## config.mk

```make
export PLATFORM = asap7
export DESIGN_NAME = reg_file_read_port_flat
export DESIGN_NICKNAME = d
export VERILOG_FILES = /design/src/rtl/reg_file_read_port_if.sv /design/src/rtl/reg_file_read_port.sv /design/src/flat_wrapper.sv
export SDC_FILE = /design/constraint.sdc
export NUM_CORES = 1
export LEC_CHECK = 0
export ABC_AREA = 1
export BUFFER_PORTS_ARGS = -buffer_cell BUFx2_ASAP7_75t_R
export CAP_MARGIN = 20
export CORE_MARGIN = 3
export CORE_UTILIZATION = 45
export CORNER = BC
export CTS_BUF_LIST = BUFx2_ASAP7_75t_R BUFx4_ASAP7_75t_R BUFx8_ASAP7_75t_R
export DETAILED_ROUTE_END_ITERATION = 16
export REMOVE_ABC_BUFFERS = 1
export SKIP_LAST_GASP = 1
export SLEW_MARGIN = 0
export SYNTH_ARGS = -nofsm -noshare
export SYNTH_HDL_FRONTEND = slang
export SYNTH_SLANG_ARGS = --single-unit
export TNS_END_PERCENT = 50
```

## constraint.sdc

```tcl
# times in ps, capacitances in fF
create_clock -name inClk -period 360 [get_ports inClk]
set_input_delay 0 -clock inClk [delete_from_list [all_inputs] [get_ports inClk]]
set_output_delay 0 -clock inClk [all_outputs]
set_load 10 [all_outputs]
```

## src/rtl/reg_file_read_port_if.sv

```systemverilog
// Bus bundle for the register bank: one write port plus a handshaked read port.
// The producer side (operand fetch / CPU) uses the master modport; the bank
// uses the slave modport.
interface reg_file_read_port_if #(
  parameter int DATA_W = 8,
  parameter int ADDR_W = 3
);
  logic              inWrEn;
  logic [ADDR_W-1:0] inWrAddr;
  logic [DATA_W-1:0] inWrData;
  logic              inRdReq;
  logic [ADDR_W-1:0] inRdAddr;
  logic              outRdGnt;
  logic              outRdValid;
  logic [DATA_W-1:0] outRdData;
  logic              inRdTake;

  modport master (
    output inWrEn, inWrAddr, inWrData,
    output inRdReq, inRdAddr, inRdTake,
    input  outRdGnt, outRdValid, outRdData
  );

  modport slave (
    input  inWrEn, inWrAddr, inWrData,
    input  inRdReq, inRdAddr, inRdTake,
    output outRdGnt, outRdValid, outRdData
  );
endinterface

```

## src/rtl/reg_file_read_port.sv

```systemverilog
// Register bank with a single write port and a one-deep handshaked read port.
// A read accepted on an edge presents its word from that edge on, and the word
// is held as a snapshot until the consumer takes it.
//
// state | meaning
// ------+-------------------------------------------------------------
// IDLE  | no untaken word on outRdData; grant is always high
// VALID | outRdData holds an untaken word; grant only when it is taken
module reg_file_read_port #(
  parameter int DATA_W   = 8,
  parameter int ADDR_W   = 3,
  parameter int ZERO_REG = 1
) (
  input logic                 inClk,
  input logic                 inClrN,
  reg_file_read_port_if.slave bus
);

  localparam int  Depth   = 2 ** ADDR_W;
  localparam bit  ZeroReg = (ZERO_REG != 0);

  typedef enum logic {
    IDLE  = 1'b0,
    VALID = 1'b1
  } stateT;

  stateT             state;
  stateT             stateNxt;
  logic [DATA_W-1:0] mem [Depth];
  logic [DATA_W-1:0] rdData;
  logic [DATA_W-1:0] rdWord;
  logic              rdGnt;
  logic              rdAccept;
  logic              loadData;
  logic              rdIsZeroReg;
  logic              wrIsZeroReg;
  logic              wrHitsRd;

  assign rdIsZeroReg = ZeroReg && (bus.inRdAddr == '0);
  assign wrIsZeroReg = ZeroReg && (bus.inWrAddr == '0);
  assign wrHitsRd    = bus.inWrEn && (bus.inWrAddr == bus.inRdAddr);

  // Word the read port captures on acceptance: hard zero, bypassed write data, or storage.
  always_comb begin
    rdWord = mem[bus.inRdAddr];
    if (rdIsZeroReg) begin
      rdWord = '0;
    end else if (wrHitsRd) begin
      rdWord = bus.inWrData;
    end
  end

  // Next-state and handshake decode; grant depends on the current take, not on the request.
  always_comb begin
    stateNxt = state;
    rdGnt    = 1'b1;
    rdAccept = 1'b0;
    loadData = 1'b0;
    case (state)
      IDLE: begin
        rdGnt    = 1'b1;
        rdAccept = bus.inRdReq;
        if (rdAccept) begin
          loadData = 1'b1;
          stateNxt = VALID;
        end
      end
      VALID: begin
        rdGnt    = bus.inRdTake;
        rdAccept = bus.inRdReq && bus.inRdTake;
        if (rdAccept) begin
          loadData = 1'b1;
          stateNxt = VALID;
        end else if (bus.inRdTake) begin
          stateNxt = IDLE;
        end
      end
      default: begin
        stateNxt = IDLE;
      end
    endcase
  end

  // State register; reset clears any pending word immediately.
  always_ff @(posedge inClk or negedge inClrN) begin
    if (!inClrN) begin
      state <= IDLE;
    end else begin
      state <= stateNxt;
    end
  end

  // Read data register; only an accepted read changes it, so a take alone leaves the last word visible.
  always_ff @(posedge inClk or negedge inClrN) begin
    if (!inClrN) begin
      rdData <= '0;
    end else if (loadData) begin
      rdData <= rdWord;
    end
  end

  // Storage array; writes never stall and word 0 stays zero when it is hardwired.
  always_ff @(posedge inClk or negedge inClrN) begin
    if (!inClrN) begin
      for (int i = 0; i < Depth; i++) begin
        mem[i] <= '0;
      end
    end else if (bus.inWrEn && !wrIsZeroReg) begin
      mem[bus.inWrAddr] <= bus.inWrData;
    end
  end

  assign bus.outRdGnt   = rdGnt;
  assign bus.outRdValid = (state == VALID);
  assign bus.outRdData  = rdData;

endmodule
```

## src/flat_wrapper.sv

```systemverilog
// flat-port wrapper written by rule: the top's interface ports become plain ports
module reg_file_read_port_flat 
#(
  parameter int DATA_W   = 8,
  parameter int ADDR_W   = 3,
  parameter int ZERO_REG = 1
)
  (inClk, inClrN, bus_inWrEn, bus_inWrAddr, bus_inWrData, bus_inRdReq, bus_inRdAddr, bus_inRdTake, bus_outRdGnt, bus_outRdValid, bus_outRdData);
  reg_file_read_port_if #(.DATA_W(DATA_W), .ADDR_W(ADDR_W)) bus_i ();
  input logic inClk;
  input logic inClrN;
  input wire logic [$bits(bus_i.inWrEn)-1:0] bus_inWrEn;
  input wire logic [$bits(bus_i.inWrAddr)-1:0] bus_inWrAddr;
  input wire logic [$bits(bus_i.inWrData)-1:0] bus_inWrData;
  input wire logic [$bits(bus_i.inRdReq)-1:0] bus_inRdReq;
  input wire logic [$bits(bus_i.inRdAddr)-1:0] bus_inRdAddr;
  input wire logic [$bits(bus_i.inRdTake)-1:0] bus_inRdTake;
  output wire logic [$bits(bus_i.outRdGnt)-1:0] bus_outRdGnt;
  output wire logic [$bits(bus_i.outRdValid)-1:0] bus_outRdValid;
  output wire logic [$bits(bus_i.outRdData)-1:0] bus_outRdData;
  assign bus_i.inWrEn = bus_inWrEn;
  assign bus_i.inWrAddr = bus_inWrAddr;
  assign bus_i.inWrData = bus_inWrData;
  assign bus_i.inRdReq = bus_inRdReq;
  assign bus_i.inRdAddr = bus_inRdAddr;
  assign bus_i.inRdTake = bus_inRdTake;
  assign bus_outRdGnt = bus_i.outRdGnt;
  assign bus_outRdValid = bus_i.outRdValid;
  assign bus_outRdData = bus_i.outRdData;
  reg_file_read_port #(.DATA_W(DATA_W), .ADDR_W(ADDR_W), .ZERO_REG(ZERO_REG)) u_core (.inClk(inClk), .inClrN(inClrN), .bus(bus_i));
endmodule
```

==> reports/qor.yml, run 1 <==
nNetsFinal: 522
cts_buffers: 9
fin_hold_ws_ps: -0.778
wl_per_cell_um: 1.90
slew_headroom: 0.276
worstHoldPathType: "primary input to asynchronous set/reset pin"
path_buf_inv: 3
cpPeakStageDelay_ps: 45
clock_sinks: 65
die_h_um: 17.0
dp_hpwl_um: 740
fmax_mhz: 5800
firstDrtPassIters: 4
worstMarginPinSlew_ps: 232
cts_tree: "built"
arrival_ps: 205
h-tree-depth: 3
post_synth_inst_count: 384
ant_nets: 0
cts_setup_buffers: 0
ys_types: 26
diodes: 0
reg2regPathDepth: 8
yosysSeqAreaShare: 0.454
ctsRootBufferMaster: "BUFx4"
power_density_mw_per_mm2: 12800
multi_input_area_um2: 25.8
synthToLayoutAreaGrowth_pct: 17.5
crit-reg2reg-capture: "u_core.bus.outRdData[6]"
rsz0062_at_grt: "no"
drc: 0
finalCritPeriodShare: 0.479
fp.dieW_um: 17.0
outcome: "complete, but fails checks"
io_buffers: 28
cp-start-kind: "primary input"
rows: 39
vias_per_cell: 6.16
drive_gt1_frac: 0.232
wl_mm: 1.11
r2r_start: "u_core.mem[54]"
avgSynthCellArea_um2: 0.141
critPathKind: "primary input to flip-flop"
grt_max_degree: 66
cp_max_fo: 21
die-area_um2: 288
cts_buffer_depth: 2
drv_slew: 0
ir_worst_vdd_v: 0.00586
hold_viol: 5
cap_viol_max_count: 0
fin_crit_ps: 172
grt_pass1_wl_mm: 1.78
ys_ff_latch: 65
final_cells: 586
vias: 3608
n_fill_cell: 629
critPathSlowestCell: "BUFx2"
dp.cells: 528
grt_overflow: 0
start_util: 0.472
violations: "hold timing"
cp.required_ps: 392
r2r_setup_slack_ps: 214
seq_area_um2: 24.6
fin_skew_ps: 2.42
crit_chain: "BUFx2 > INVx2 > OAI21x1 > NAND2x2 > NOR2x2 > NOR2x1 > AOI21x1 > OAI21x1 > BUFx2"
finalSetupViolCount: 0
drt_iter0_drc: 72
yosys_warnings: 1
coreArea_um2: 115
fin_setup_tns_ps: 0
ioPinCount: 29
critPathTopFamily: "buffers and inverters"
worstSetupEndpointType: "flip-flop"
syn_area_um2: 54.3
leakagePower_nw: 28.1
first_global_vias: 3405
grt_usage: 0.0484
clk_pin_slew_ps: 16
clock_latency_ps: 47
routabilityCongestion: 0.538
[per-stage QoR]
stage               worst slack [ps]  hold WS, ps  utilization  area, um2  power, mW
floorplan                        218        -16.9            -       54.7      0.554
global placement                 157         18.7        0.514       59.0      0.602
detailed placement               156         18.9        0.514       59.0      0.604
CTS                              192       0.0781        0.555       63.8      0.820
global route                     183       0.0959        0.555       63.8      0.844
finish                           188       -0.778        0.555       63.8      0.816
[state kept, by name, summed over array words and instances (netlist names)]
signal                 cells
u_core.mem                56
u_core.bus.outRdData       8
u_core.bus.outRdValid      1
[power breakdown]
part	internal (mW)	total (mW)	switching (mW)
Combinational	0.119	0.259	0.140
Sequential	0.308	0.354	0.0459
Clock	0.106	0.202	0.0965
[worst max-delay path by stage]
stage,cells after the start,start,slack [ps],end
2_1_floorplan,4,u_core.bus.outRdValid,218,u_core.bus.outRdData[1]
3_3_place_gp,7,bus_inRdAddr[0],157,u_core.bus.outRdData[3]
3_5_place_dp,7,bus_inRdAddr[0],156,u_core.bus.outRdData[1]
4_1_cts,9,bus_inRdAddr[0],192,u_core.bus.outRdData[6]
5_1_grt,9,bus_inRdAddr[0],183,u_core.bus.outRdData[6]
6_report,9,bus_inRdAddr[0],188,u_core.bus.outRdData[6]
[routing by layer]
layer	part of all wire	up-vias	wire length, um	GRT usage
M3	0.46	161	511	0.0887
M6	0	0	0	0
M5	0.044	0	49	0.0212
M2	0.42	2008	464	0.114
M7	0	-	0	0
M1	-	1410	-	-
M4	0.078	29	87	0.0128
[cell type report]
class / count / share of cell area
Timing Repair Buffer: 70 / 0.0800
Tie cell: 65 / 0.0446
Clock inverter: 2 / 0.00206
Multi-Input combinational cell: 260 / 0.404
Inverter: 32 / 0.0224
Clock buffer: 14 / 0.0249
Tap cell: 78 / 0.0357
Sequential cell: 65 / 0.386
[layout by cell type (no fill, tap or decap), types with 5 or more instances in the layout]
cell type,netlist,layout
BUFx2,7,72
AO21x1,64,64
TIEHIx1,1,65
NOR2x1,79,79
DFFASRHQNx1,65,65
INVx1,30,30
AND2x2,8,8
OA21x2,11,11
OAI21x1,30,30
NOR3x1,5,5
OR2x2,5,5
NAND3x1,7,7
NAND2x1,20,20
BUFx4,0,9
AND3x1,6,6
AOI21x1,17,17
[cells by family (layout without fill, tap and decap cells)]
kind of cell,count (synthesis),count (layout),synth area share
compound gates,122,122,0.225
xor+xnor,2,2,0.00618
buf+inv,58,118,0.0701
flops,65,65,0.454
other cells,1,65,0.000806
simple gates,136,136,0.244
[cells in the mapped netlist (all sizes together)]
cell type   n  area [um2]
NAND2      22        2.04
AND2        8       0.700
XNOR2       2       0.335
DFFASRHQN  65        24.6
OA21       11        1.12
AOI21      17        1.98
NOR3        5       0.802
OR4         1       0.102
NOR2       81        7.20
BUF        26        2.38
OR2         5       0.437
AO21       64        5.60
NAND3       8        1.41
TIEHI       1      0.0437
AND3        6       0.525
OAI21      30        3.50
INV        32        1.43
[timing repair]
action                                 CTS  global route
endpoints found under the hold margin   66             0
gates resized for setup                  0             0
hold buffers                            42             0
Note: power is estimated with default switching activity, not from simulation.
==> inputs of run 2 (changes only) <==
--- a/config.mk
+++ b/config.mk
@@ -5,7 +5,7 @@
 export SDC_FILE = /design/constraint.sdc
 export NUM_CORES = 1
 export LEC_CHECK = 0
-export ABC_AREA = 1
+export ABC_AREA = 0
 export BUFFER_PORTS_ARGS = -buffer_cell BUFx2_ASAP7_75t_R
 export CAP_MARGIN = 20
 export CORE_MARGIN = 3
@@ -13,6 +13,7 @@
 export CORNER = BC
 export CTS_BUF_LIST = BUFx2_ASAP7_75t_R BUFx4_ASAP7_75t_R BUFx8_ASAP7_75t_R
 export DETAILED_ROUTE_END_ITERATION = 16
+export PLACE_DENSITY = 0.67
 export REMOVE_ABC_BUFFERS = 1
 export SKIP_LAST_GASP = 1
 export SLEW_MARGIN = 0
==> constraint.sdc (replaced) <==
# times in ps, capacitances in fF
create_clock -name inClk -period 150 [get_ports inClk]
set_input_delay 0 -clock inClk [delete_from_list [all_inputs] [get_ports inClk]]
set_output_delay 0 -clock inClk [all_outputs]
set_load 10 [all_outputs]
==> reports/qor.yml, run 2 <==
outcome: "complete, no violations"
start_util: 0.470
cap_viol_max_count: 0
worstHoldPathType: "primary input to flip-flop"
fin_skew_ps: 3.04
clkPwrFrac: 0.208
finalSetupViolCount: 0
synthToLayoutAreaGrowth_pct: 22.8
path_buf_inv: 0
ctsRootBufferMaster: "BUFx2"
fin_crit_ps: 145
drv_slew: 0
p_switching_mw: 0.639
ant_nets: 0
drive_gt1_frac: 0.383
synth-simple-area-share: 0.188
synthXorXnorAreaFrac: 0.00971
wl_per_cell_um: 2.03
grt_pass1_wl_mm: 1.79
dp.cells: 502
hold_viol: 0
cts_buffers: 9
grt_max_degree: 40
clk_pin_slew_ps: 24
yosys.area_share.adder: 0
vias_per_cell: 6.56
synth-compound-area-share: 0.254
first_global_vias: 3435
yosysMostFrequentCell: "DFFASRHQNx1"
power_density_mw_per_mm2: 29600
critPathKind: "flip-flop to flip-flop"
wl_mm: 1.14
yosysSeqAreaShare: 0.483
vias: 3684
worstSetupEndpointType: "flip-flop"
layout_commonest_cell: "BUFx2"
synthArstFlopShare: 1.00
grt_overflow: 0
cp.required_ps: 184
worstMarginPinSlew_ps: 63.7
slew_headroom: 0.801
syn_area_um2: 51.0
nNetsFinal: 501
synth_flop_cell: "DFFASRHQNx1"
fp.dieW_um: 16.7
diodes: 0
synth_comb_area_leader: "compound AO/OA/AOI/OAI gates"
rows: 38
synthDominantCellAreaShare: 0.483
yosys-top-cells-count: "65 x DFFASRHQNx1, 37 x NAND2x1, 36 x AO21x1"
firstDrtPassIters: 4
final_cells: 562
drc: 0
switching_share: 0.344
drt_iter0_drc: 110
critPathTopFamily: "flip-flops"
critPathSlowestCell: "DFFASRHQNx1"
ir_worst_vdd_v: 0.0110
ys_types: 32
fmax_mhz: 6880
ys_ff_latch: 65
combPwrFrac: 0.337
clock_latency_ps: 45
grt_usage: 0.0502
io_buffers: 28
post_synth_inst_count: 339
final_area_um2: 62.7
finalCritPeriodShare: 0.969
largest_reg_flops: 56
ioPinCount: 29
cp-start-kind: "flip-flop"
cts_tree: "built"
cts_buffer_depth: 2
h-tree-depth: 3
crit_chain: "OA21x2 > AND2x2 > AND2x2 > AO221x2"
routabilityCongestion: 0.549
placed_area_um2: 58.1
avgSynthCellArea_um2: 0.151
die_h_um: 16.7
clock_sinks: 65
mostFrequentLayoutCells: "81 x BUFx2, 65 x DFFASRHQNx1, 65 x TIEHIx1"
synth_top_area_cell: "DFFASRHQNx1"
yosys_warnings: 1
crit_top_cell: "AND2x2"
leakagePower_nw: 29.4
cpPeakStageDelay_ps: 48
synthTopCellsByArea: "DFFASRHQNx1 48%, NAND2x1 6.3%, AO21x1 6.2%, NOR2x1 5.5%, OA21x2 5.0%"
p_int_mw: 1.22
regMostFlops: "u_core.mem"
arrival_ps: 179
dp_hpwl_um: 771
power_frac_seq: 0.455
coreArea_um2: 109
cp_max_fo: 5
die-area_um2: 277
## run 2: cell types whose count changed after synthesis, sizes merged, moves of 14 or more
cell / previous run / this run
AO21: 64 / 36
NAND2: 22 / 37
OAI21: 30 / 3
AND2: 8 / 23
NOR2: 81 / 33
OA21: 11 / 25
## run 2: stage by stage
step	utilization	hold WS, ps	TNS, ps	power, mW	setup slack (ps)
after floorplan	-	-16.9	-30.3	1.32	-8.45
after global placement	0.535	5.35	0	1.44	4.81
after detailed placement	0.535	5.37	0	1.45	1.11
after CTS	0.575	0.0622	0	1.86	0.343
after global routing	0.577	1.28	-0.243	1.92	-0.243
final	0.577	3.47	0	1.86	4.70
## run 2: final cells by class
class,instances,area (um2)
Multi-Input combinational cell,220,23.1
Inverter,30,1.31
Fill cell,609,45.9
Clock buffer,12,1.08
Clock inverter,3,0.190
Tap cell,76,2.22
Sequential cell,65,24.6
Tie cell,65,2.84
Timing Repair Buffer,91,7.33
## run 2: worst paths after layout
kind | start | end | slack (ps) | depth (start not counted)
setup / recovery | u_core.bus.outRdValid | u_core.bus.outRdData[4] | 5 | 4
hold / removal | bus_inRdTake | u_core.bus.outRdData[7] | 3 | 5
setup reg to reg | u_core.bus.outRdValid | u_core.bus.outRdData[4] | 5 | 4
hold reg to reg | u_core.mem[54] | u_core.mem[54] | 48 | 2
max in group asynchronous | inClrN | u_core.mem[48] | 91 | 7
min in group asynchronous | inClrN | u_core.mem[20] | 4 | 6
## run 2: per-layer routing
metal	track usage	wire, um	vias up
M4	0.00793	72	39
M6	0	0	0
M5	0.0265	69	0
M3	0.102	578	186
M1	-	-	1366
M7	0	0	-
M2	0.107	422	2093
## run 2: tightest hold or removal path: cells and delay by family
kind,cells,cell delay (ps)
AO/OA/AOI/OAI,3,40
buffers and inverters,2,23
## run 2: repair_timing
item                       4_1_cts  5_1_grt
setup buffers                    0        1
resized for setup                1        1
setup endpoints to repair        3        1
hold buffers                    42        2
hold endpoints to repair       130        6
## run 2: power by group through the flow
stage / combinational [mW] / sequential [mW] / clock (mW)
finish: 0.624 / 0.844 / 0.387
global route: 0.654 / 0.851 / 0.410
CTS: 0.624 / 0.844 / 0.389
detailed placement: 0.584 / 0.862 / 0
global placement: 0.578 / 0.861 / 0
floorplan: 0.465 / 0.851 / 0
## run 2: kinds of logic (layout without fill, tap and decap cells)
group,Yosys count,after routing
other cells,1,65
xor+xnor,3,3
simple gates,107,107
compound gates,110,110
flops,65,65
buf+inv,53,136
==> inputs of run 3 (changes only) <==
--- a/config.mk
+++ b/config.mk
@@ -11,7 +11,7 @@
 export CORE_MARGIN = 3
 export CORE_UTILIZATION = 45
 export CORNER = BC
-export CTS_BUF_LIST = BUFx2_ASAP7_75t_R BUFx4_ASAP7_75t_R BUFx8_ASAP7_75t_R
+export CTS_BUF_LIST = BUFx8_ASAP7_75t_R
 export DETAILED_ROUTE_END_ITERATION = 16
 export PLACE_DENSITY = 0.67
 export REMOVE_ABC_BUFFERS = 1
==> reports/qor.yml, run 3 (synthesis results as in run 2) <==
outcome: "complete, no violations"
fin_skew_ps: 1.88
utilization: 0.575
crit_path_start: "u_core.bus.outRdValid"
ctsRootBufferMaster: "BUFx8"
arrival_ps: 170
wl_mm: 1.14
first_global_vias: 3356
finalCritPeriodShare: 0.961
p_int_mw: 1.39
worstMarginPinSlew_ps: 75.1
cap_viol_max_count: 0
ant_nets: 0
rsz0062_at_grt: "no"
final_area_um2: 62.4
cts_buffers: 9
start_util: 0.470
grt_usage: 0.0499
hold_viol: 0
grt_overflow: 0
combPwrFrac: 0.296
fin_crit_ps: 144
worstSetupEndpointType: "flip-flop"
ioPinCount: 29
power_density_mw_per_mm2: 32600
cts_tree: "built"
ir_worst_vdd_v: 0.0121
drv_slew: 0
reg2regPathDepth: 4
drt_iter0_drc: 43
switching_share: 0.317
fin_setup_tns_ps: 0
wl_m4_um: 79
grt_max_degree: 40
nNetsFinal: 485
vias: 3647
rows: 38
die-area_um2: 277
diodes: 0
fp.dieW_um: 16.7
coreArea_um2: 109
drc: 0
power_frac_seq: 0.418
clkPwrFrac: 0.285
h-tree-depth: 3
io_buffers: 28
cp-start-kind: "flip-flop"
largest_reg_flops: 56
regMostFlops: "u_core.mem"
vias_per_cell: 6.68
fmax_mhz: 6940
wl_per_cell_um: 2.08
clk_pin_slew_ps: 11
drive_gt1_frac: 0.360
die_h_um: 16.7
worstHoldPathType: "primary input to asynchronous set/reset pin"
dp_hpwl_um: 771
firstDrtPassIters: 4
leakagePower_nw: 29.6
total_power_mw: 2.03
clock_latency_ps: 40
synthToLayoutAreaGrowth_pct: 22.2
cp.required_ps: 176
cts_buffer_depth: 2
grt_pass1_wl_mm: 1.77
slew_headroom: 0.765
finalSetupViolCount: 0
p_switching_mw: 0.644
wl_m3_um: 577
routabilityCongestion: 0.549
wl_m2_um: 414
r2r_start: "u_core.bus.outRdValid"
cp_max_fo: 5
critPathKind: "flip-flop to flip-flop"
mostFrequentLayoutCells: "65 x DFFASRHQNx1, 65 x TIEHIx1, 57 x BUFx2"
clock_sinks: 65
placed_area_um2: 58.1
[run 3: cell count changes in the layout (fill, tap and decap cells not counted), sizes merged]
cell and delta:
BUF -17, INV +1
[run 3: layout make-up]
| cell class | instances | area [um2] |
|---|---|---|
| clock buffer | 11 | 1.92 |
| clock inverter | 4 | 0.233 |
| fill | 609 | 46.2 |
| inverter | 30 | 1.31 |
| multi-input combinational | 220 | 23.1 |
| sequential | 65 | 24.6 |
| tap | 76 | 2.22 |
| tie | 65 | 2.84 |
| timing repair buffer | 75 | 6.14 |
[run 3: path summary, 6_finish.rpt]
kind	to	slack, ps
max in group asynchronous	u_core.mem[51]	93
setup / recovery	u_core.bus.outRdData[2]	6
hold / removal	u_core.mem[10]	2
hold reg to reg	u_core.mem[47]	48
setup reg to reg	u_core.bus.outRdData[2]	6
min in group inClk	u_core.bus.outRdData[6]	2
[run 3: per-stage QoR]
stage          std cells  setup WS (ps)  hold WS, ps
2_1_floorplan        380          -8.45        -16.9
3_3_place_gp         502           4.81         5.35
3_5_place_dp         502           1.11         5.37
4_1_cts              546           6.51        0.401
5_1_grt              546           3.96        0.736
6_report             546           5.91         1.80
[run 3: power by group through the flow]
stage               sequential (mW)  clock (mW)  combinational (mW)
global placement              0.861           0               0.578
CTS                           0.851       0.584               0.605
global route                  0.857       0.605               0.631
detailed placement            0.862           0               0.584
floorplan                     0.851           0               0.465
finish                        0.850       0.580               0.602
[run 3: repair_timing]
item                                    in CTS  in global routing
setup buffers                                0                  0
hold buffers                                29                  0
gates resized for setup                      1                  0
endpoints found under the setup margin       1                  0
endpoints found under the hold margin      130                  0
[run 3: per-layer routing]
layer  up-vias  part of all wire  track usage
M3         173              0.51        0.102
M7           -                 0            0
M2        2103              0.36        0.104
M1        1334                 -            -
M6           0                 0            0
M4          37             0.070      0.00932
M5           0             0.056       0.0265
[run 3: worst max-delay path, cell delays in order (launching register included)]
cell         delay (ps)
DFFASRHQNx1          45
OA21x2               24
AND2x2               20
AND2x2               18
AO221x2              23
